Note: the PDK is modified. The flow below ran on IHP SG13G2 with a modified .lib file, in which the cells' delays, pin capacitances and power were randomly rescaled. The results are therefore not those of the original IHP SG13G2. The other PDK files (.lef, .gds, wire RC) are unchanged.

### src/rtl/canvas_cmd_gen_if.sv
// Request and command-port bundle between the bus-side requester and canvas_cmd_gen.
// master drives requests and hold; slave is the command generator.
interface canvas_cmd_gen_if;
   logic        i_req_valid;
   logic        o_req_ready;
   logic [1:0]  i_req_op;
   logic [8:0]  i_req_col;
   logic [7:0]  i_req_row;
   logic [9:0]  i_req_width;
   logic [8:0]  i_req_height;
   logic [7:0]  i_req_color;
   logic [9:0]  i_req_scroll;
   logic        i_hold;
   logic        o_cmd_clk;
   logic [31:0] o_cmd_data;
   logic        o_busy;
   logic        o_err;

   modport master (
      output i_req_valid, i_req_op, i_req_col, i_req_row, i_req_width,
             i_req_height, i_req_color, i_req_scroll, i_hold,
      input  o_req_ready, o_cmd_clk, o_cmd_data, o_busy, o_err
   );

   modport slave (
      input  i_req_valid, i_req_op, i_req_col, i_req_row, i_req_width,
             i_req_height, i_req_color, i_req_scroll, i_hold,
      output o_req_ready, o_cmd_clk, o_cmd_data, o_busy, o_err
   );
endinterface

### src/rtl/canvas_cmd_gen.sv
// Canvas command writer: expands fill/scroll requests into strobed 32-bit command words,
// two cycles per word (SETUP, STROBE); i_hold stretches SETUP only.
module canvas_cmd_gen #(
   parameter int FB_COLS = 512,
   parameter int FB_ROWS = 256
) (
   input  logic            i_clk,
   input  logic            i_rst,
   canvas_cmd_gen_if.slave bus
);
   localparam logic [9:0] COLS_W  = 10'(FB_COLS);
   localparam logic [8:0] ROWS_W  = 9'(FB_ROWS);
   localparam logic [1:0] OP_FILL = 2'd0;
   localparam logic [1:0] OP_SX   = 2'd1;
   localparam logic [1:0] OP_SY   = 2'd2;

   typedef enum logic [1:0] {IDLE, SETUP, STROBE} state_e;

   state_e      state_q, state_d;
   logic        is_fill_q, is_fill_d;
   logic [8:0]  base_col_q, base_col_d;
   logic [9:0]  width_q, width_d;
   logic [8:0]  height_q, height_d;
   logic [7:0]  color_q, color_d;
   logic [9:0]  c_q, c_d;
   logic [8:0]  r_q, r_d;
   logic [8:0]  col_q, col_d;
   logic [7:0]  row_q, row_d;
   logic [31:0] data_q, data_d;
   logic        err_q, err_d;

   logic [9:0]  col_inc;
   logic [8:0]  row_inc;
   logic [8:0]  col_nxt;
   logic [7:0]  row_nxt;
   logic        last_col, last_row, bad_org;

   function automatic logic [31:0] pix_word(input logic [8:0] col, input logic [7:0] row,
                                            input logic [7:0] color);
      return {4'h1, 3'b000, col, row, color};
   endfunction

   // Wide intermediates keep col+1 / row+1 from overflowing before the wrap subtract.
   always_comb begin
      col_inc  = {1'b0, col_q} + 10'd1;
      row_inc  = {1'b0, row_q} + 9'd1;
      col_nxt  = 9'((col_inc >= COLS_W) ? col_inc - COLS_W : col_inc);
      row_nxt  = 8'((row_inc >= ROWS_W) ? row_inc - ROWS_W : row_inc);
      last_col = (c_q + 10'd1) >= width_q;
      last_row = (r_q + 9'd1) >= height_q;
      bad_org  = ({1'b0, bus.i_req_col} >= COLS_W) || ({1'b0, bus.i_req_row} >= ROWS_W);
   end

   always_comb begin
      state_d    = state_q;
      is_fill_d  = is_fill_q;
      base_col_d = base_col_q;
      width_d    = width_q;
      height_d   = height_q;
      color_d    = color_q;
      c_d        = c_q;
      r_d        = r_q;
      col_d      = col_q;
      row_d      = row_q;
      data_d     = data_q;
      err_d      = 1'b0;

      case (state_q)
         IDLE: begin
            if (bus.i_req_valid) begin
               case (bus.i_req_op)
                  OP_FILL: begin
                     if (bad_org) begin
                        err_d = 1'b1;
                     end else if (bus.i_req_width != 10'd0 && bus.i_req_height != 9'd0) begin
                        is_fill_d  = 1'b1;
                        base_col_d = bus.i_req_col;
                        width_d    = bus.i_req_width;
                        height_d   = bus.i_req_height;
                        color_d    = bus.i_req_color;
                        c_d        = 10'd0;
                        r_d        = 9'd0;
                        col_d      = bus.i_req_col;
                        row_d      = bus.i_req_row;
                        data_d     = pix_word(bus.i_req_col, bus.i_req_row, bus.i_req_color);
                        state_d    = SETUP;
                     end
                  end
                  OP_SX: begin
                     is_fill_d = 1'b0;
                     data_d    = {4'h2, 18'b0, bus.i_req_scroll};
                     state_d   = SETUP;
                  end
                  OP_SY: begin
                     is_fill_d = 1'b0;
                     data_d    = {4'h3, 19'b0, bus.i_req_scroll[8:0]};
                     state_d   = SETUP;
                  end
                  default: err_d = 1'b1;
               endcase
            end
         end
         SETUP: begin
            if (!bus.i_hold) begin
               state_d = STROBE;
            end
         end
         STROBE: begin
            if (is_fill_q && !(last_col && last_row)) begin
               if (!last_col) begin
                  c_d    = c_q + 10'd1;
                  col_d  = col_nxt;
                  data_d = pix_word(col_nxt, row_q, color_q);
               end else begin
                  c_d    = 10'd0;
                  r_d    = r_q + 9'd1;
                  col_d  = base_col_q;
                  row_d  = row_nxt;
                  data_d = pix_word(base_col_q, row_nxt, color_q);
               end
               state_d = SETUP;
            end else begin
               state_d = IDLE;
            end
         end
         default: state_d = IDLE;
      endcase
   end

   always_ff @(posedge i_clk or posedge i_rst) begin
      if (i_rst) begin
         state_q    <= IDLE;
         is_fill_q  <= 1'b0;
         base_col_q <= '0;
         width_q    <= '0;
         height_q   <= '0;
         color_q    <= '0;
         c_q        <= '0;
         r_q        <= '0;
         col_q      <= '0;
         row_q      <= '0;
         data_q     <= '0;
         err_q      <= 1'b0;
      end else begin
         state_q    <= state_d;
         is_fill_q  <= is_fill_d;
         base_col_q <= base_col_d;
         width_q    <= width_d;
         height_q   <= height_d;
         color_q    <= color_d;
         c_q        <= c_d;
         r_q        <= r_d;
         col_q      <= col_d;
         row_q      <= row_d;
         data_q     <= data_d;
         err_q      <= err_d;
      end
   end

   // Strobe, ready and busy decode straight from state so reset clears them at once.
   assign bus.o_req_ready = (state_q == IDLE);
   assign bus.o_busy      = (state_q != IDLE);
   assign bus.o_cmd_clk   = (state_q == STROBE);
   assign bus.o_cmd_data  = data_q;
   assign bus.o_err       = err_q;
endmodule
### src/flat_wrapper.sv
// flat-port wrapper written by rule: the top's interface ports become plain ports
module canvas_cmd_gen_flat 
#(
   parameter int FB_COLS = 512,
   parameter int FB_ROWS = 256
)
  (i_clk, i_rst, bus_i_req_valid, bus_i_req_op, bus_i_req_col, bus_i_req_row, bus_i_req_width, bus_i_req_height, bus_i_req_color, bus_i_req_scroll, bus_i_hold, bus_o_req_ready, bus_o_cmd_clk, bus_o_cmd_data, bus_o_busy, bus_o_err);
  canvas_cmd_gen_if bus_i ();
  input  logic i_clk;
  input  logic i_rst;
  input wire logic [$bits(bus_i.i_req_valid)-1:0] bus_i_req_valid;
  input wire logic [$bits(bus_i.i_req_op)-1:0] bus_i_req_op;
  input wire logic [$bits(bus_i.i_req_col)-1:0] bus_i_req_col;
  input wire logic [$bits(bus_i.i_req_row)-1:0] bus_i_req_row;
  input wire logic [$bits(bus_i.i_req_width)-1:0] bus_i_req_width;
  input wire logic [$bits(bus_i.i_req_height)-1:0] bus_i_req_height;
  input wire logic [$bits(bus_i.i_req_color)-1:0] bus_i_req_color;
  input wire logic [$bits(bus_i.i_req_scroll)-1:0] bus_i_req_scroll;
  input wire logic [$bits(bus_i.i_hold)-1:0] bus_i_hold;
  output wire logic [$bits(bus_i.o_req_ready)-1:0] bus_o_req_ready;
  output wire logic [$bits(bus_i.o_cmd_clk)-1:0] bus_o_cmd_clk;
  output wire logic [$bits(bus_i.o_cmd_data)-1:0] bus_o_cmd_data;
  output wire logic [$bits(bus_i.o_busy)-1:0] bus_o_busy;
  output wire logic [$bits(bus_i.o_err)-1:0] bus_o_err;
  assign bus_i.i_req_valid = bus_i_req_valid;
  assign bus_i.i_req_op = bus_i_req_op;
  assign bus_i.i_req_col = bus_i_req_col;
  assign bus_i.i_req_row = bus_i_req_row;
  assign bus_i.i_req_width = bus_i_req_width;
  assign bus_i.i_req_height = bus_i_req_height;
  assign bus_i.i_req_color = bus_i_req_color;
  assign bus_i.i_req_scroll = bus_i_req_scroll;
  assign bus_i.i_hold = bus_i_hold;
  assign bus_o_req_ready = bus_i.o_req_ready;
  assign bus_o_cmd_clk = bus_i.o_cmd_clk;
  assign bus_o_cmd_data = bus_i.o_cmd_data;
  assign bus_o_busy = bus_i.o_busy;
  assign bus_o_err = bus_i.o_err;
  canvas_cmd_gen #(.FB_COLS(FB_COLS), .FB_ROWS(FB_ROWS)) u_core (.i_clk(i_clk), .i_rst(i_rst), .bus(bus_i));
endmodule
### config.mk
export PLATFORM = ihp-sg13g2
export DESIGN_NAME = canvas_cmd_gen_flat
export DESIGN_NICKNAME = d
export VERILOG_FILES = /design/src/rtl/canvas_cmd_gen_if.sv /design/src/rtl/canvas_cmd_gen.sv /design/src/flat_wrapper.sv
export SDC_FILE = /design/constraint.sdc
export NUM_CORES = 1
export LEC_CHECK = 0
export BUFFER_PORTS_ARGS = -buffer_cell sg13g2_buf_2
export CELL_PAD_IN_SITES_DETAIL_PLACEMENT = 0
export CELL_PAD_IN_SITES_GLOBAL_PLACEMENT = 2
export CORE_MARGIN = 25
export CORE_UTILIZATION = 35
export DETAILED_ROUTE_END_ITERATION = 8
export LIB_FILES = /design/modified/sg13g2_stdcell_typ_1p20V_25C.lib
export PLACE_DENSITY_LB_ADDON = 0.1
export SLEW_MARGIN = 10
export SYNTH_ARGS = -nofsm -noshare
export SYNTH_HDL_FRONTEND = slang
export SYNTH_SLANG_ARGS = --single-unit
### constraint.sdc
create_clock -name i_clk -period 2.2 [get_ports i_clk]
set_clock_uncertainty 0.1 [all_clocks]
set_input_delay 0.44 -clock i_clk [delete_from_list [all_inputs] [get_ports i_clk]]
set_output_delay 0.44 -clock i_clk [all_outputs]
set_load 0.02 [all_outputs]
### ihp-sg13g2_excerpts/config.mk
# From ihp-sg13g2/config.mk (excerpt)
# The design's config.mk overrides what is set with ?=.
export DONT_USE_CELLS += \
sg13g2_lgcp_1 \
sg13g2_sighold \
sg13g2_slgcp_1 \
sg13g2_dfrbp_2
export MIN_ROUTING_LAYER    ?= Metal2
export MAX_ROUTING_LAYER    ?= Metal5
### ihp-sg13g2_excerpts/tech.lef
# From ihp-sg13g2/lef/sg13g2_tech.lef (excerpt)
LAYER Metal1
  TYPE ROUTING ;
  DIRECTION HORIZONTAL ;
  PITCH 0.42 ;
  WIDTH 0.16 ;
END Metal1
LAYER Metal2
  TYPE ROUTING ;
  DIRECTION VERTICAL ;
  PITCH 0.48 ;
  WIDTH 0.20 ;
END Metal2
LAYER Metal3
  TYPE ROUTING ;
  DIRECTION HORIZONTAL ;
  PITCH 0.42 ;
  WIDTH 0.20 ;
END Metal3
LAYER Metal4
  TYPE ROUTING ;
  DIRECTION VERTICAL ;
  PITCH 0.48 ;
  WIDTH 0.20 ;
END Metal4
LAYER Metal5
  TYPE ROUTING ;
  DIRECTION HORIZONTAL ;
  PITCH 0.42 ;
  WIDTH 0.20 ;
END Metal5
# From ihp-sg13g2/lef/sg13g2_stdcell.lef (excerpt)
SITE CoreSite
  CLASS CORE ;
  SIZE 0.48 BY 3.78 ;
END CoreSite
### ihp-sg13g2_excerpts/setRC.tcl
# From ihp-sg13g2/setRC.tcl (excerpt)
# kohm/um and pF/um, for estimates until the routed wires are extracted.
set_layer_rc -layer Metal2 -resistance 2.53519E-03 -capacitance 1.69121E-04
set_layer_rc -layer Metal3 -resistance 1.54329E-03 -capacitance 1.82832E-04
set_layer_rc -layer Metal4 -resistance 6.31424E-04 -capacitance 1.66454E-04
set_layer_rc -layer Metal5 -resistance 6.84051E-04 -capacitance 8.57431E-05
set_wire_rc -signal -resistance 2.07259E-03 -capacitance 1.73072E-04
set_wire_rc -clock -resistance 2.48603E-03 -capacitance 1.44812E-04
### ihp-sg13g2_excerpts/modified/cells.lib
/* Modified .lib (not the original IHP SG13G2 values) */
/* An excerpt, not the whole library; the values are the modified ones that the flow read. It holds,
   for a selection of cell families, the type with the most total area after synthesis of run 1. It
   also covers part of the worst setup path after synthesis of run 1. Some of that path's arcs have
   their delay table, with only the index points near the path's slews and loads. Of an arc's
   conditions, only those that set its delay on the path are kept. The other tables are samples, cut
   to their first index points. Everything else is left out. */
/* /design/modified/sg13g2_stdcell_typ_1p20V_25C.lib (modified) */
library (sg13g2_stdcell_typ_1p20V_25C) {
  delay_model : table_lookup;
  capacitive_load_unit (1,pf);
  leakage_power_unit : "1pW";
  time_unit : "1ns";
  voltage_unit : "1V";
  input_threshold_pct_fall : 50;
  input_threshold_pct_rise : 50;
  nom_voltage : 1.2;
  output_threshold_pct_fall : 50;
  output_threshold_pct_rise : 50;
  slew_lower_threshold_pct_fall : 20;
  slew_lower_threshold_pct_rise : 20;
  slew_upper_threshold_pct_fall : 80;
  slew_upper_threshold_pct_rise : 80;
  power_lut_template (POWER_7x7ds1) {
    variable_1 : input_transition_time;
    variable_2 : total_output_net_capacitance;
  }
  lu_table_template (TIMING_DELAY_7x7ds1) {
    variable_1 : input_net_transition;
    variable_2 : total_output_net_capacitance;
  }
  power_lut_template (passive_POWER_7x1ds1) {
    variable_1 : input_transition_time;
  }
  cell (sg13g2_a21oi_1) {
    area : 9.072;
    cell_leakage_power : 132.793;
    pin (Y) {
      direction : "output";
      function : "!((A1*A2)+B1)";
    }
    pin (A1) {
      direction : "input";
      capacitance : 0.00262211;
      rise_capacitance : 0.00259775;
      fall_capacitance : 0.00264647;
    }
    pin (A2) {
      direction : "input";
      capacitance : 0.00265306;
      rise_capacitance : 0.00269336;
      fall_capacitance : 0.00261275;
    }
    pin (B1) {
      direction : "input";
      capacitance : 0.00250411;
      rise_capacitance : 0.00256546;
      fall_capacitance : 0.00244278;
    }
  }
  cell (sg13g2_a221oi_1) {
    area : 14.5152;
    pin (Y) {
      direction : "output";
      function : "!((A1*A2)+(B1*B2)+C1)";
      timing () {
        related_pin : "B2";
        timing_sense : negative_unate;
        timing_type : combinational;
        when : "(A1 * !A2 * B1 * !C1)";
        cell_fall (TIMING_DELAY_7x7ds1) {
          index_1 ("0.0186, 0.0966, 0.174");
          index_2 ("0.001, 0.0234, 0.039");
          values ( \
            "0.0498867, 0.144557, 0.208951", \
            "0.0800068, 0.18212, 0.247017", \
            "0.100425, 0.214726, 0.282057" \
          );
        }
      }
    }
    pin (A1) {
      direction : "input";
      capacitance : 0.0025809;
      rise_capacitance : 0.00255889;
      fall_capacitance : 0.00260291;
    }
    pin (A2) {
      direction : "input";
      capacitance : 0.00261215;
      rise_capacitance : 0.00265416;
      fall_capacitance : 0.00257015;
    }
    pin (B1) {
      direction : "input";
      capacitance : 0.00254434;
      rise_capacitance : 0.0025371;
      fall_capacitance : 0.00255158;
    }
    pin (B2) {
      direction : "input";
      capacitance : 0.00262791;
      rise_capacitance : 0.00268417;
      fall_capacitance : 0.00257167;
    }
    pin (C1) {
      direction : "input";
      capacitance : 0.00248463;
      rise_capacitance : 0.00255203;
      fall_capacitance : 0.00241723;
    }
  }
  cell (sg13g2_and4_1) {
    area : 14.5152;
    cell_leakage_power : 200.52;
    pin (X) {
      direction : "output";
      function : "(A*B*C*D)";
      timing () {
        related_pin : "A";
        timing_sense : positive_unate;
        timing_type : combinational;
        cell_rise (TIMING_DELAY_7x7ds1) {
          index_1 ("0.0186, 0.0966, 0.174");
          index_2 ("0.001, 0.0234");
          values ( \
            "0.0762346, 0.131755", \
            "0.0963862, 0.152367", \
            "0.112845, 0.16944" \
          );
        }
      }
    }
    pin (A) {
      direction : "input";
      capacitance : 0.00191951;
      rise_capacitance : 0.00190868;
      fall_capacitance : 0.00193034;
    }
    pin (B) {
      direction : "input";
      capacitance : 0.00202159;
      rise_capacitance : 0.00204951;
      fall_capacitance : 0.00199366;
    }
    pin (C) {
      direction : "input";
      capacitance : 0.00201786;
      rise_capacitance : 0.00205333;
      fall_capacitance : 0.0019824;
    }
    pin (D) {
      direction : "input";
      capacitance : 0.00202431;
      rise_capacitance : 0.00206742;
      fall_capacitance : 0.0019812;
    }
  }
  cell (sg13g2_buf_1) {
    area : 7.2576;
    cell_leakage_power : 111.42;
    pin (X) {
      direction : "output";
      function : "A";
    }
    pin (A) {
      direction : "input";
      capacitance : 0.00192388;
      rise_capacitance : 0.00194882;
      fall_capacitance : 0.00189894;
    }
  }
  cell (sg13g2_buf_2) {
    area : 9.072;
    pin (X) {
      direction : "output";
      function : "A";
      timing () {
        related_pin : "A";
        timing_sense : positive_unate;
        timing_type : combinational;
        cell_rise (TIMING_DELAY_7x7ds1) {
          index_1 ("0.0966, 0.174");
          index_2 ("0.001, 0.0468, 0.078");
          values ( \
            "0.0720015, 0.126837, 0.160499", \
            "0.0906544, 0.14663, 0.180344" \
          );
        }
      }
    }
    pin (A) {
      direction : "input";
      capacitance : 0.00222637;
      rise_capacitance : 0.00226355;
      fall_capacitance : 0.00218919;
    }
  }
  cell (sg13g2_dfrbpq_1) {
    area : 48.9888;
    cell_leakage_power : 786.195;
    pin (Q) {
      direction : "output";
      function : "IQ";
      timing () {
        related_pin : "CLK";
        timing_sense : non_unate;
        timing_type : rising_edge;
        cell_rise (TIMING_DELAY_7x7ds1) {
          index_1 ("0.0186, 0.0966, 0.174");
          index_2 ("0.001, 0.0234");
          values ( \
            "0.114108, 0.161736", \
            "0.141535, 0.189582", \
            "0.160273, 0.208232" \
          );
        }
      }
    }
    pin (CLK) {
      direction : "input";
      capacitance : 0.00288047;
      rise_capacitance : 0.00308812;
      fall_capacitance : 0.0026382;
      internal_power () {
        rise_power (passive_POWER_7x1ds1) {
          index_1 ("0.0186, 0.0966, 0.174");
          values ( \
            "0.00684902, 0.00660951, 0.00662588" \
          );
        }
      }
    }
    pin (D) {
      direction : "input";
      capacitance : 0.0014764;
      rise_capacitance : 0.00146591;
      fall_capacitance : 0.00148691;
    }
    pin (RESET_B) {
      direction : "input";
      capacitance : 0.00529013;
      rise_capacitance : 0.00530045;
      fall_capacitance : 0.00528152;
    }
    ff (IQ,IQN) {
      clear : "RESET_B'";
      clocked_on : "CLK";
      next_state : "D";
    }
  }
  cell (sg13g2_inv_1) {
    area : 5.4432;
    cell_leakage_power : 81.9042;
    pin (Y) {
      direction : "output";
      function : "!(A)";
      timing () {
        related_pin : "A";
        timing_sense : negative_unate;
        timing_type : combinational;
        cell_rise (TIMING_DELAY_7x7ds1) {
          index_1 ("0.0186, 0.0966");
          index_2 ("0.001, 0.0234");
          values ( \
            "0.0160405, 0.0662196", \
            "0.0310701, 0.0993556" \
          );
        }
      }
    }
    pin (A) {
      direction : "input";
      capacitance : 0.00226529;
      rise_capacitance : 0.00230617;
      fall_capacitance : 0.00222441;
    }
  }
  cell (sg13g2_mux2_1) {
    area : 18.144;
    cell_leakage_power : 399.069;
    pin (X) {
      direction : "output";
      function : "(!S*A0)+(S*A1)";
      timing () {
        related_pin : "A1";
        timing_sense : positive_unate;
        timing_type : combinational;
        cell_fall (TIMING_DELAY_7x7ds1) {
          index_1 ("0.0186, 0.0966");
          index_2 ("0.001, 0.0234");
          values ( \
            "0.0649856, 0.115085", \
            "0.0862123, 0.136973" \
          );
        }
      }
      internal_power () {
        related_pin : "S";
        rise_power (POWER_7x7ds1) {
          index_1 ("0.0186, 0.0966, 0.174");
          index_2 ("0.001, 0.0234, 0.039");
          values ( \
            "0.0087137, 0.00907908, 0.00910548", \
            "0.00862601, 0.00897286, 0.00902892", \
            "0.00859606, 0.00887494, 0.00893408" \
          );
        }
      }
    }
    pin (A0) {
      direction : "input";
      capacitance : 0.00272494;
      rise_capacitance : 0.00276655;
      fall_capacitance : 0.00268332;
    }
    pin (A1) {
      direction : "input";
      capacitance : 0.00282692;
      rise_capacitance : 0.00286836;
      fall_capacitance : 0.00278547;
    }
    pin (S) {
      direction : "input";
      capacitance : 0.0049493;
      rise_capacitance : 0.00499466;
      fall_capacitance : 0.00490395;
    }
  }
  cell (sg13g2_nand2_1) {
    area : 7.2576;
    cell_leakage_power : 77.9958;
    pin (Y) {
      direction : "output";
      function : "!(A*B)";
    }
    pin (A) {
      direction : "input";
      capacitance : 0.00334768;
      rise_capacitance : 0.00339606;
      fall_capacitance : 0.0032993;
    }
    pin (B) {
      direction : "input";
      capacitance : 0.00345462;
      rise_capacitance : 0.00359139;
      fall_capacitance : 0.00331783;
    }
  }
  cell (sg13g2_nand4_1) {
    area : 10.8864;
    pin (Y) {
      direction : "output";
      function : "!(A*B*C*D)";
      timing () {
        related_pin : "D";
        timing_sense : negative_unate;
        timing_type : combinational;
        cell_fall (TIMING_DELAY_7x7ds1) {
          index_1 ("0.0186, 0.0966");
          index_2 ("0.001, 0.0234, 0.039");
          values ( \
            "0.0746607, 0.234801, 0.345095", \
            "0.0979146, 0.260987, 0.371606" \
          );
        }
      }
    }
    pin (A) {
      direction : "input";
      capacitance : 0.00333039;
      rise_capacitance : 0.00336687;
      fall_capacitance : 0.00329391;
    }
    pin (B) {
      direction : "input";
      capacitance : 0.00349199;
      rise_capacitance : 0.0036041;
      fall_capacitance : 0.00337988;
    }
    pin (C) {
      direction : "input";
      capacitance : 0.00351372;
      rise_capacitance : 0.00364057;
      fall_capacitance : 0.00338688;
    }
    pin (D) {
      direction : "input";
      capacitance : 0.00347923;
      rise_capacitance : 0.00362067;
      fall_capacitance : 0.00333781;
    }
  }
  cell (sg13g2_nor2_1) {
    area : 7.2576;
    cell_leakage_power : 73.8019;
    pin (Y) {
      direction : "output";
      function : "!(A+B)";
    }
    pin (A) {
      direction : "input";
      capacitance : 0.00297987;
      rise_capacitance : 0.00295194;
      fall_capacitance : 0.0030078;
    }
    pin (B) {
      direction : "input";
      capacitance : 0.00286068;
      rise_capacitance : 0.00293291;
      fall_capacitance : 0.00278843;
    }
  }
  cell (sg13g2_nor4_1) {
    area : 10.8864;
    pin (Y) {
      direction : "output";
      function : "!(A+B+C+D)";
      timing () {
        related_pin : "A";
        timing_sense : negative_unate;
        timing_type : combinational;
        cell_rise (TIMING_DELAY_7x7ds1) {
          index_1 ("0.0186, 0.0966");
          index_2 ("0.001, 0.0234, 0.039");
          values ( \
            "0.118187, 0.390254, 0.577289", \
            "0.143984, 0.416846, 0.604355" \
          );
        }
      }
    }
    pin (A) {
      direction : "input";
      capacitance : 0.00292701;
      rise_capacitance : 0.00289335;
      fall_capacitance : 0.00296067;
    }
    pin (B) {
      direction : "input";
      capacitance : 0.00294294;
      rise_capacitance : 0.00293399;
      fall_capacitance : 0.00295188;
    }
    pin (C) {
      direction : "input";
      capacitance : 0.00291288;
      rise_capacitance : 0.00292645;
      fall_capacitance : 0.00289931;
    }
    pin (D) {
      direction : "input";
      capacitance : 0.00277594;
      rise_capacitance : 0.00286597;
      fall_capacitance : 0.00268592;
    }
  }
  cell (sg13g2_o21ai_1) {
    area : 9.072;
    cell_leakage_power : 102.578;
    pin (Y) {
      direction : "output";
      function : "!((A1+A2)*B1)";
      timing () {
        related_pin : "A1";
        timing_sense : negative_unate;
        timing_type : combinational;
        cell_rise (TIMING_DELAY_7x7ds1) {
          index_1 ("0.0186, 0.0966");
          index_2 ("0.001, 0.0234");
          values ( \
            "0.0528048, 0.176665", \
            "0.0753252, 0.202265" \
          );
        }
      }
      internal_power () {
        related_pin : "B1";
        rise_power (POWER_7x7ds1) {
          index_1 ("0.0186, 0.0966, 0.174");
          index_2 ("0.001, 0.0234, 0.039");
          values ( \
            "0.00108747, 0.00141724, 0.00141235", \
            "0.000988987, 0.00126568, 0.00129071", \
            "0.0010842, 0.0011728, 0.00126035" \
          );
        }
      }
    }
    pin (A1) {
      direction : "input";
      capacitance : 0.00394471;
      rise_capacitance : 0.00405309;
      fall_capacitance : 0.00383634;
    }
    pin (A2) {
      direction : "input";
      capacitance : 0.0039085;
      rise_capacitance : 0.00412722;
      fall_capacitance : 0.00368978;
    }
    pin (B1) {
      direction : "input";
      capacitance : 0.00375527;
      rise_capacitance : 0.00386056;
      fall_capacitance : 0.00364998;
    }
  }
  cell (sg13g2_or2_1) {
    area : 9.072;
    cell_leakage_power : 117.193;
    pin (X) {
      direction : "output";
      function : "(A+B)";
      timing () {
        related_pin : "A";
        timing_sense : positive_unate;
        timing_type : combinational;
        cell_rise (TIMING_DELAY_7x7ds1) {
          index_1 ("0.0186, 0.0966, 0.174");
          index_2 ("0.001, 0.0234");
          values ( \
            "0.0434024, 0.0942026", \
            "0.0720184, 0.123222", \
            "0.0904727, 0.142345" \
          );
        }
      }
    }
    pin (A) {
      direction : "input";
      capacitance : 0.00237;
      rise_capacitance : 0.00236093;
      fall_capacitance : 0.00237906;
    }
    pin (B) {
      direction : "input";
      capacitance : 0.00220524;
      rise_capacitance : 0.002255;
      fall_capacitance : 0.00215546;
    }
  }
  cell (sg13g2_tielo) {
    area : 7.2576;
    cell_leakage_power : 78.0948;
    pin (L_LO) {
      direction : "output";
      function : "0";
    }
  }
  cell (sg13g2_xnor2_1) {
    area : 14.5152;
    cell_leakage_power : 297.994;
    pin (Y) {
      direction : "output";
      function : "!(A^B)";
      timing () {
        related_pin : "A";
        timing_sense : non_unate;
        timing_type : combinational;
        cell_rise (TIMING_DELAY_7x7ds1) {
          index_1 ("0.0186, 0.0966, 0.174");
          index_2 ("0.001, 0.0234, 0.039");
          values ( \
            "0.0407971, 0.139811, 0.20726", \
            "0.0614534, 0.163937, 0.231659", \
            "0.0742854, 0.184775, 0.253082" \
          );
        }
      }
    }
    pin (A) {
      direction : "input";
      capacitance : 0.00556557;
      rise_capacitance : 0.00559843;
      fall_capacitance : 0.00553271;
    }
    pin (B) {
      direction : "input";
      capacitance : 0.00503743;
      rise_capacitance : 0.00505851;
      fall_capacitance : 0.00501634;
    }
  }
}
The following results are with the modified .lib, not the original.
# The excerpt's cells in the synthesized netlist of run 1
[synth_cells_by_type]
columns = ["cell_type", "n", "area_um2"]
rows = [
  ["dfrbpq_1", 103, 5045.8],
  ["mux2_1", 62, 1124.9],
  ["o21ai_1", 74, 671.3],
  ["a21oi_1", 56, 508.0],
  ["buf_1", 48, 348.4],
  ["nand2_1", 48, 348.4],
  ["nor2_1", 30, 217.7],
  ["xnor2_1", 15, 217.7],
  ["and4_1", 12, 174.2],
  ["inv_1", 30, 163.3],
  ["buf_2", 15, 136.1],
  ["nand4_1", 11, 119.8],
  ["a221oi_1", 7, 101.6],
  ["nor4_1", 8, 87.1],
  ["or2_1", 8, 72.6],
  ["tielo", 1, 7.3],
  ["other types (18)", 151, 1683.3],
  ["all cells", 679, 11027.4],
]

# Worst setup path after synthesis of run 1, arc by arc
# No wires, ideal clock.
[synth_path_start]
kind = "register to register"
launch_clock_arrival_ns = 0.0000
[synth_arcs]
columns = ["cell_type", "pins", "edge_in_out", "in_slew_ns", "fanout", "load_pF", "cell_delay_ns", "t_out_ns"]
rows = [
  ["dfrbpq_1", "CLK to Q", "rise to rise", 0.0000, 1, 0.0074, 0.1212, 0.1212],
  ["buf_8", "A to X", "rise to rise", 0.0305, 7, 0.0194, 0.0530, 0.1742],
  ["nand4_1", "D to Y", "rise to fall", 0.0183, 3, 0.0107, 0.1441, 0.3182],
  ["nor3_2", "C to Y", "fall to rise", 0.1374, 5, 0.0156, 0.1508, 0.4691],
  ["a221oi_1", "B2 to Y", "rise to fall", 0.1495, 2, 0.0096, 0.1361, 0.6052],
  ["nor4_2", "A to Y", "fall to rise", 0.1054, 3, 0.0115, 0.2055, 0.8107],
  ["nor4_2", "C to Y", "rise to fall", 0.1640, 2, 0.0054, 0.0806, 0.8913],
  ["nor4_1", "A to Y", "fall to rise", 0.0505, 1, 0.0023, 0.1441, 1.0354],
  ["buf_2", "A to X", "rise to rise", 0.1063, 8, 0.0329, 0.1126, 1.1481],
  ["buf_4", "A to X", "rise to rise", 0.0606, 10, 0.0455, 0.1001, 1.2482],
  ["mux2_1", "S to X", "rise to fall", 0.0481, 1, 0.0028, 0.1049, 1.3530],
  ["mux2_1", "A1 to X", "fall to fall", 0.0236, 2, 0.0052, 0.0757, 1.4287],
  ["a21o_1", "A2 to X", "fall to fall", 0.0278, 1, 0.0015, 0.1056, 1.5344],
]
[synth_path_end]
arrival_ns = 1.5344
required_time_ns = 2.0132
setup_slack_ns = 0.4788

The following results are with the modified .lib, not the original.
==> results of run 1 <==
==> layout make-up <==
cell class	instances	area share
timing repair buffer	168	0.110
inverter	30	0.0128
clock buffer	26	0.0692
sequential	103	0.397
tie	5	0.00285
multi-input combinational	475	0.408
==> metal layers <==
metal	vias up	routed length [um]	share of wire	track usage
Metal1	2692	-	-	-
Metal2	2386	13600	0.55	0.161
Metal3	59	10800	0.44	0.102
Metal4	2	300	0.012	0.000595
Metal5	-	12	0.00049	0
==> flip-flops by register name (all words and copies together) (netlist names) <==
signal	flops
u_core.c_q	10
u_core.width_q	10
u_core.base_col_q	9
u_core.height_q	9
u_core.state_q	2
u_core.row_q	8
u_core.bus.o_err	1
u_core.color_q	8
u_core.is_fill_q	1
u_core.col_q	9
u_core.bus.o_cmd_data	27
u_core.r_q	9
==> worst max-delay path by stage <==
stage,slack (ns),to,start
2_1_floorplan,0.13,u_core.base_col_q[0]$_DFFE_PP0P_,i_rst
6_report,0.18,u_core.bus.o_cmd_data[21]$_DFFE_PP0P_,u_core.c_q[1]$_DFFE_PP0P_
4_1_cts,0.13,u_core.col_q[8]$_DFFE_PP0P_,u_core.c_q[1]$_DFFE_PP0P_
5_1_grt,0.01,u_core.r_q[1]$_DFFE_PP0P_,u_core.c_q[1]$_DFFE_PP0P_
3_5_place_dp,0.17,u_core.col_q[8]$_DFFE_PP0P_,u_core.c_q[1]$_DFFE_PP0P_
3_3_place_gp,0.17,u_core.bus.o_cmd_data[21]$_DFFE_PP0P_,u_core.c_q[1]$_DFFE_PP0P_
==> cells in the mapped netlist <==
cell type / instances / share of area
a21o_1: 30 / 0.035
a21oi_1: 56 / 0.046
a221oi_1: 7 / 0.0092
a22oi_1: 13 / 0.013
and2_1: 12 / 0.0099
and3_1: 6 / 0.0069
and4_1: 12 / 0.016
buf_1: 48 / 0.032
buf_2: 15 / 0.012
buf_4: 3 / 0.0039
buf_8: 4 / 0.0086
dfrbpq_1: 103 / 0.46
inv_1: 30 / 0.015
mux2_1: 62 / 0.10
nand2_1: 48 / 0.032
nand2_2: 1 / 0.00099
nand2b_1: 25 / 0.021
nand3_1: 17 / 0.014
nand3b_1: 6 / 0.0069
nand4_1: 11 / 0.011
nor2_1: 30 / 0.020
nor2_2: 1 / 0.00099
nor2b_1: 5 / 0.0041
nor3_1: 19 / 0.016
nor3_2: 1 / 0.0015
nor4_1: 8 / 0.0079
nor4_2: 2 / 0.0039
o21ai_1: 74 / 0.061
or2_1: 8 / 0.0066
or3_1: 3 / 0.0035
or4_1: 1 / 0.0013
tielo: 1 / 0.00066
xnor2_1: 15 / 0.020
xor2_1: 2 / 0.0026
==> critical path: cells and delay by family (launching register included) <==
family	cells	cell delay [ns]
buf+inv	3	0.39
flops	1	0.18
compound gates	2	0.22
simple gates	5	0.80
mux	2	0.23
==> what timing repair did <==
item,CTS,global route
gates resized for setup,0,1
endpoints found under the setup margin,0,17
hold buffers,0,0
setup buffers,0,3
hold endpoints to repair,0,0
==> logic make-up after synthesis <==
kind of cell           count (synthesis)  synth area share
XOR/XNOR                              17            0.0224
other                                  1          0.000658
flip-flops                           103             0.458
AO/OA/AOI/OAI                        180             0.164
AND/OR/NAND/NOR                      216             0.183
multiplexers                          62             0.102
buffers and inverters                100            0.0712
==> layout by cell type (no fill, tap or decap), drive strengths merged, types with 6 or more instances in the layout <==
cell / n
a21o: 30
a21oi: 56
a221oi: 7
a22oi: 13
and2: 12
and3: 6
and4: 12
buf: 194
dfrbpq: 103
inv: 30
mux2: 62
nand2: 49
nand2b: 25
nand3: 17
nand3b: 6
nand4: 11
nor2: 31
nor3: 20
nor4: 10
o21ai: 74
or2: 8
xnor2: 15
==> power breakdown <==
| group | switching, mW | internal [mW] |
|---|---|---|
| Clock | 0.558 | 0.883 |
| Sequential | 0.395 | 2.20 |
| Combinational | 0.940 | 0.770 |
| Total | 1.89 | 3.85 |
==> per-stage QoR <==
stage	setup WS [ns]	total power, mW	cell area, um^2
global placement	0.174	4.32	11800
global route	0.0132	6.13	12700
floorplan	0.134	3.77	11100
finish	0.177	5.74	12700
detailed placement	0.167	4.34	11800
CTS	0.128	5.81	12700
==> results.toml, run 1 <==
[floorplanning]
tap_cells = 0
io_pins = 96
die_x_um = 228
core_area_um2 = 30700
row_count = 46
dieArea_um2 = 51800
chipHeight_um = 228
initial_core_util = 0.359

[global_route]
grt_overflow = 0
grt_pass1_wl_mm = 38.1
antenna_found_initial = 0
grt_pass1_vias = 5508
grt.total_usage = 0.0645
grt_max_degree = 17

[min_path]
worstHoldEndpoint = "u_core.bus.o_cmd_data[5]$_DFFE_PP0P_"
hold_path_depth = 2
hp-class = "reg -> reg"
hold_start = "u_core.bus.o_cmd_data[5]$_DFFE_PP0P_"

[critical_path]
cp_max_fo = 8
slowest_stage = "nor4_2"
slowest_delay_ns = 0.23
required_ns = 2.22
cp_data_arrival_time_ns = 2.05
r2r-start = "u_core.c_q[1]$_DFFE_PP0P_"
crit_type = "reg -> reg"
crit_path_cell_trace = "nand4_1 > nor3_2 > buf_2 > a221oi_1 > nor4_2 > nor4_2 > nor4_1 > buf_2 > buf_1 > mux2_1 > mux2_1 > a21o_1"
end_kind = "flop"
reg2reg_slack_ns = 0.18
rr_endpoint = "u_core.bus.o_cmd_data[21]$_DFFE_PP0P_"
start_kind = "flop"
r2r_cells = 12

[logic_synthesis]
avgSynthCellArea_um2 = 16.2
ys_warn_count = 1
ys_ff_latch = 103
syn-cell-area_um2 = 11000
synthCells = 679
ys_seq_area_frac = 0.458
ys_types = 34

[routing]
drc = 0
wl_per_cell_um = 30.6
vias_per_cell = 6.37
drt_first_pass_iters = 4
dr_total_vias = 5139
drtIter0Drc = 179
drtAntennaViolNets = 0
routed_wl_mm = 24.7

[clock_network]
htree_levels = 4
cts_root_buffer = "buf_8"
clkLatencyLatePin_ns = 0.21
cts_tree = "done"
clkSinkCount = 103
cts_max_path_buffers = 2
clk_pin_slew_ns = 0.02
numCtsBuffers = 17

[final_layout]
area_delta_synth_final_pct = 15.3
ff_latch_area_um2 = 5050
nNetsFinal = 860
utilization = 0.414
drive_gt1_frac = 0.161
multi_input_area_um2 = 5190
fillers = 1955
fin_cells = 807
n_antenna_cell = 0

[sta]
final.period_utilization = 0.920
fanout_violations = 1
hold_viol_final = 0
slew_violations = 0
worstMarginPinSlew_ns = 0.262
setup_viol = 0
relSlewSlack = 0.896
fmax_mhz = 494
setup-tns-final_ns = 0
rsz0062_at_grt = "no"
holdWs_ns = 0.110
fin_crit_ns = 2.02

[placement]
dpl.hpwl_mm = 19.4
io_buffer_count = 90
finalWeightedCongestion = 0.493
post-place-cells = 778

[power]
leakage_nw = 1580
power.density_nw_per_um2 = 452
vdd_ir_drop_max_v = 0.00708

[status]
outcome = "finished, violations left"
violations = "fanout limit"

[job]
drv_cap = 0
Power figures use the tool's default switching activity.
==> run 2, diff against run 1 <==
- ABC_AREA: default -> 1
- CORE_ASPECT_RATIO: default -> 0.7
- CORE_UTILIZATION: 35 -> 33
The following results are with the modified .lib, not the original.
==> results.toml, run 2 <==
[routing]
drt_first_pass_iters = 4
dr_total_vias = 4773
drtAntennaViolNets = 0
wl_metal3_mm = 10.8
drtIter0Drc = 183
routed_wl_mm = 22.7
wl_per_cell_um = 27.0
wl_metal4_um = 348
vias_per_cell = 5.70
wl_metal2_mm = 11.6
drc = 0

[min_path]
hp-class = "reg -> reg"

[logic_synthesis]
ys_ff_latch = 103
yosysMostFrequentCell = "nand2_1"
ys_seq_area_frac = 0.486
ys_top_cells_by_count = "129 x nand2_1, 103 x dfrbpq_1, 99 x o21ai_1"
avgSynthCellArea_um2 = 14.9
synth_area_leader_cell = "dfrbpq_1"
ys_warn_count = 1
synth-main-ff-cell = "dfrbpq_1"
syn-cell-area_um2 = 10400
synthCells = 697
synthTopCellsByArea = "dfrbpq_1 49%, nand2_1 9.0%, o21ai_1 8.6%"
synth_top_area_frac = 0.486
ys_types = 31

[critical_path]
path_buf_inv = 3
cpMostUsedCell = "nand2_2"
cpLargestDelayFamily = "simple AND/OR/NAND/NOR gates"
end_kind = "flop"
cp_max_fo = 8
crit_path_cell_trace = "nand2_2 > nor3_2 > nand4_1 > nor2b_2 > nand2_1 > xnor2_1 > a21oi_2 > nand2_2 > nand2_2 > nand2_1 > buf_1 > buf_2 > buf_1 > a22oi_1 > o21ai_1 > o21ai_1"
slowest_delay_ns = 0.17
required_ns = 2.22
crit_type = "reg -> reg"
slowest_stage = "dfrbpq_1"
start_kind = "flop"
cp_data_arrival_time_ns = 1.94

[status]
outcome = "finished, violations left"
violations = "fanout limit"

[power]
power.density_nw_per_um2 = 465
clockPowerShare = 0.258
p_int_mw = 3.68
netSwitchingPower_mw = 1.94
seqPwrFrac = 0.444
p_comb_frac = 0.298
leakage_nw = 1590
netSwitchingFraction = 0.345
vdd_ir_drop_max_v = 0.00479

[job]
drv_cap = 0

[final_layout]
n_antenna_cell = 0
drive_gt1_frac = 0.184
layout_commonest_cell = "nand2_1"
fillers = 1959
largest_register_ffs = 27
mostFrequentLayoutCells = "129 x nand2_1, 103 x dfrbpq_1, 99 x o21ai_1"
area_delta_synth_final_pct = 16.3
nNetsFinal = 891
fin_cells = 838

[clock_network]
cts_tree = "done"
clkLatencyLatePin_ns = 0.21
cts_resized = 0
numCtsBuffers = 17
htree_levels = 4
cts_hold_buf = 0
post-cts-setup-buffers = 0
cts_max_path_buffers = 2
clkSinkCount = 103
cts_root_buffer = "buf_8"
clk_pin_slew_ns = 0.02

[floorplanning]
chipHeight_um = 198
row_count = 38
die_x_um = 262
core_area_um2 = 30300
io_pins = 96
tap_cells = 0
initial_core_util = 0.342
dieArea_um2 = 52000

[sta]
finalWorstSetupSlack_ns = 0.284
setup_viol = 0
relSlewSlack = 0.833
fin_crit_ns = 1.92
rsz0062_at_grt = "no"
worstMarginPinSlew_ns = 0.419
final.period_utilization = 0.871
hold_viol_final = 0
fanout_violations = 1
slew_violations = 0
fmax_mhz = 522
setup-tns-final_ns = 0

[global_route]
grt_max_degree = 17
grt_overflow = 0
grt_pass1_wl_mm = 34.8
grt_pass1_vias = 5133
grt.total_usage = 0.0587
antenna_found_initial = 0

[placement]
dp_slack_ns = 0.265
finalWeightedCongestion = 0.502
dpl.hpwl_mm = 18.6
post-place-cells = 812
io_buffer_count = 90
-- run 2: changes by cell type after synthesis, moves of 17 or more --
cell     before  now
a21oi_1      56   28
nor2_1       30   47
nand2_1      48  129
buf_1        48   25
mux2_1       62   22
o21ai_1      74   99
inv_1        30   80
a21o_1       30    0
nand2_2       1   27
-- run 2: worst paths after layout --
| check | start | endpoint | slack [ns] | cells after the start |
|---|---|---|---|---|
| max | u_core.c_q[1]$_DFFE_PP0P_ | u_core.bus.o_cmd_data[12]$_DFFE_PP0P_ | 0.28 | 16 |
| max in group asynchronous | i_rst | u_core.row_q[4]$_DFFE_PP0P_ | 1.10 | 5 |
| max reg2reg | u_core.c_q[1]$_DFFE_PP0P_ | u_core.bus.o_cmd_data[12]$_DFFE_PP0P_ | 0.28 | 16 |
| min in group asynchronous | i_rst | u_core.color_q[2]$_DFFE_PP0P_ | 0.37 | 2 |
| min reg2reg | u_core.bus.o_cmd_data[24]$_DFFE_PP0P_ | u_core.bus.o_cmd_data[24]$_DFFE_PP0P_ | 0.12 | 2 |
| min | u_core.bus.o_cmd_data[24]$_DFFE_PP0P_ | u_core.bus.o_cmd_data[24]$_DFFE_PP0P_ | 0.12 | 2 |
-- run 2: cell families (layout without fill, tap and decap cells) --
family	Yosys count	in the layout	share of synthesized area
other	1	5	0.000699
and+or+nand+nor	291	291	0.234
DFF	103	103	0.486
buffers and inverters	127	264	0.0949
xor gates and xnor gates	21	21	0.0294
muxes	22	22	0.0384
AOI/OAI and AO/OA	132	132	0.117
-- run 2: layout make-up --
type	count	area (um^2)	area share
flip-flops and latches	103	5050	0.418
inverters	82	461	0.0382
multi-input cells	466	4350	0.360
repair buffers	156	1310	0.108
tie cells	5	36.3	0.00301
clock buffers	26	880	0.0729
-- run 2: power by group through the flow --
stage	registers (mW)	logic [mW]	clock network, mW
CTS	2.50	1.71	1.48
floorplan	2.53	1.15	0
global placement	2.50	1.68	0
finish	2.49	1.67	1.45
detailed placement	2.51	1.70	0
global route	2.56	1.90	1.55
-- run 2: routing by layer --
| metal | vias to the layer above | part of all wire | track usage |
|---|---|---|---|
| Metal4 | 0 | 0.015 | 0 |
| Metal3 | 51 | 0.47 | 0.102 |
| Metal5 | - | 0 | 0 |
| Metal1 | 2593 | - | - |
| Metal2 | 2129 | 0.51 | 0.136 |
-- run 2: through the flow --
stage	cell area [um^2]	utilization	hold WS [ns]	total power, mW
after detailed placement	11200	0.369	0.112	4.21
after global placement	11200	0.369	0.110	4.19
after CTS	12100	0.398	0.117	5.70
after global routing	12100	0.398	0.121	6.01
after floorplan	10400	-	0.101	3.68
final	12100	0.398	0.116	5.61
-- run 2: worst min-delay path, cell delays in order, from the launching register on --
cell and delay (ns):
dfrbpq_1 0.12, inv_1 0.03, o21ai_1 0.04
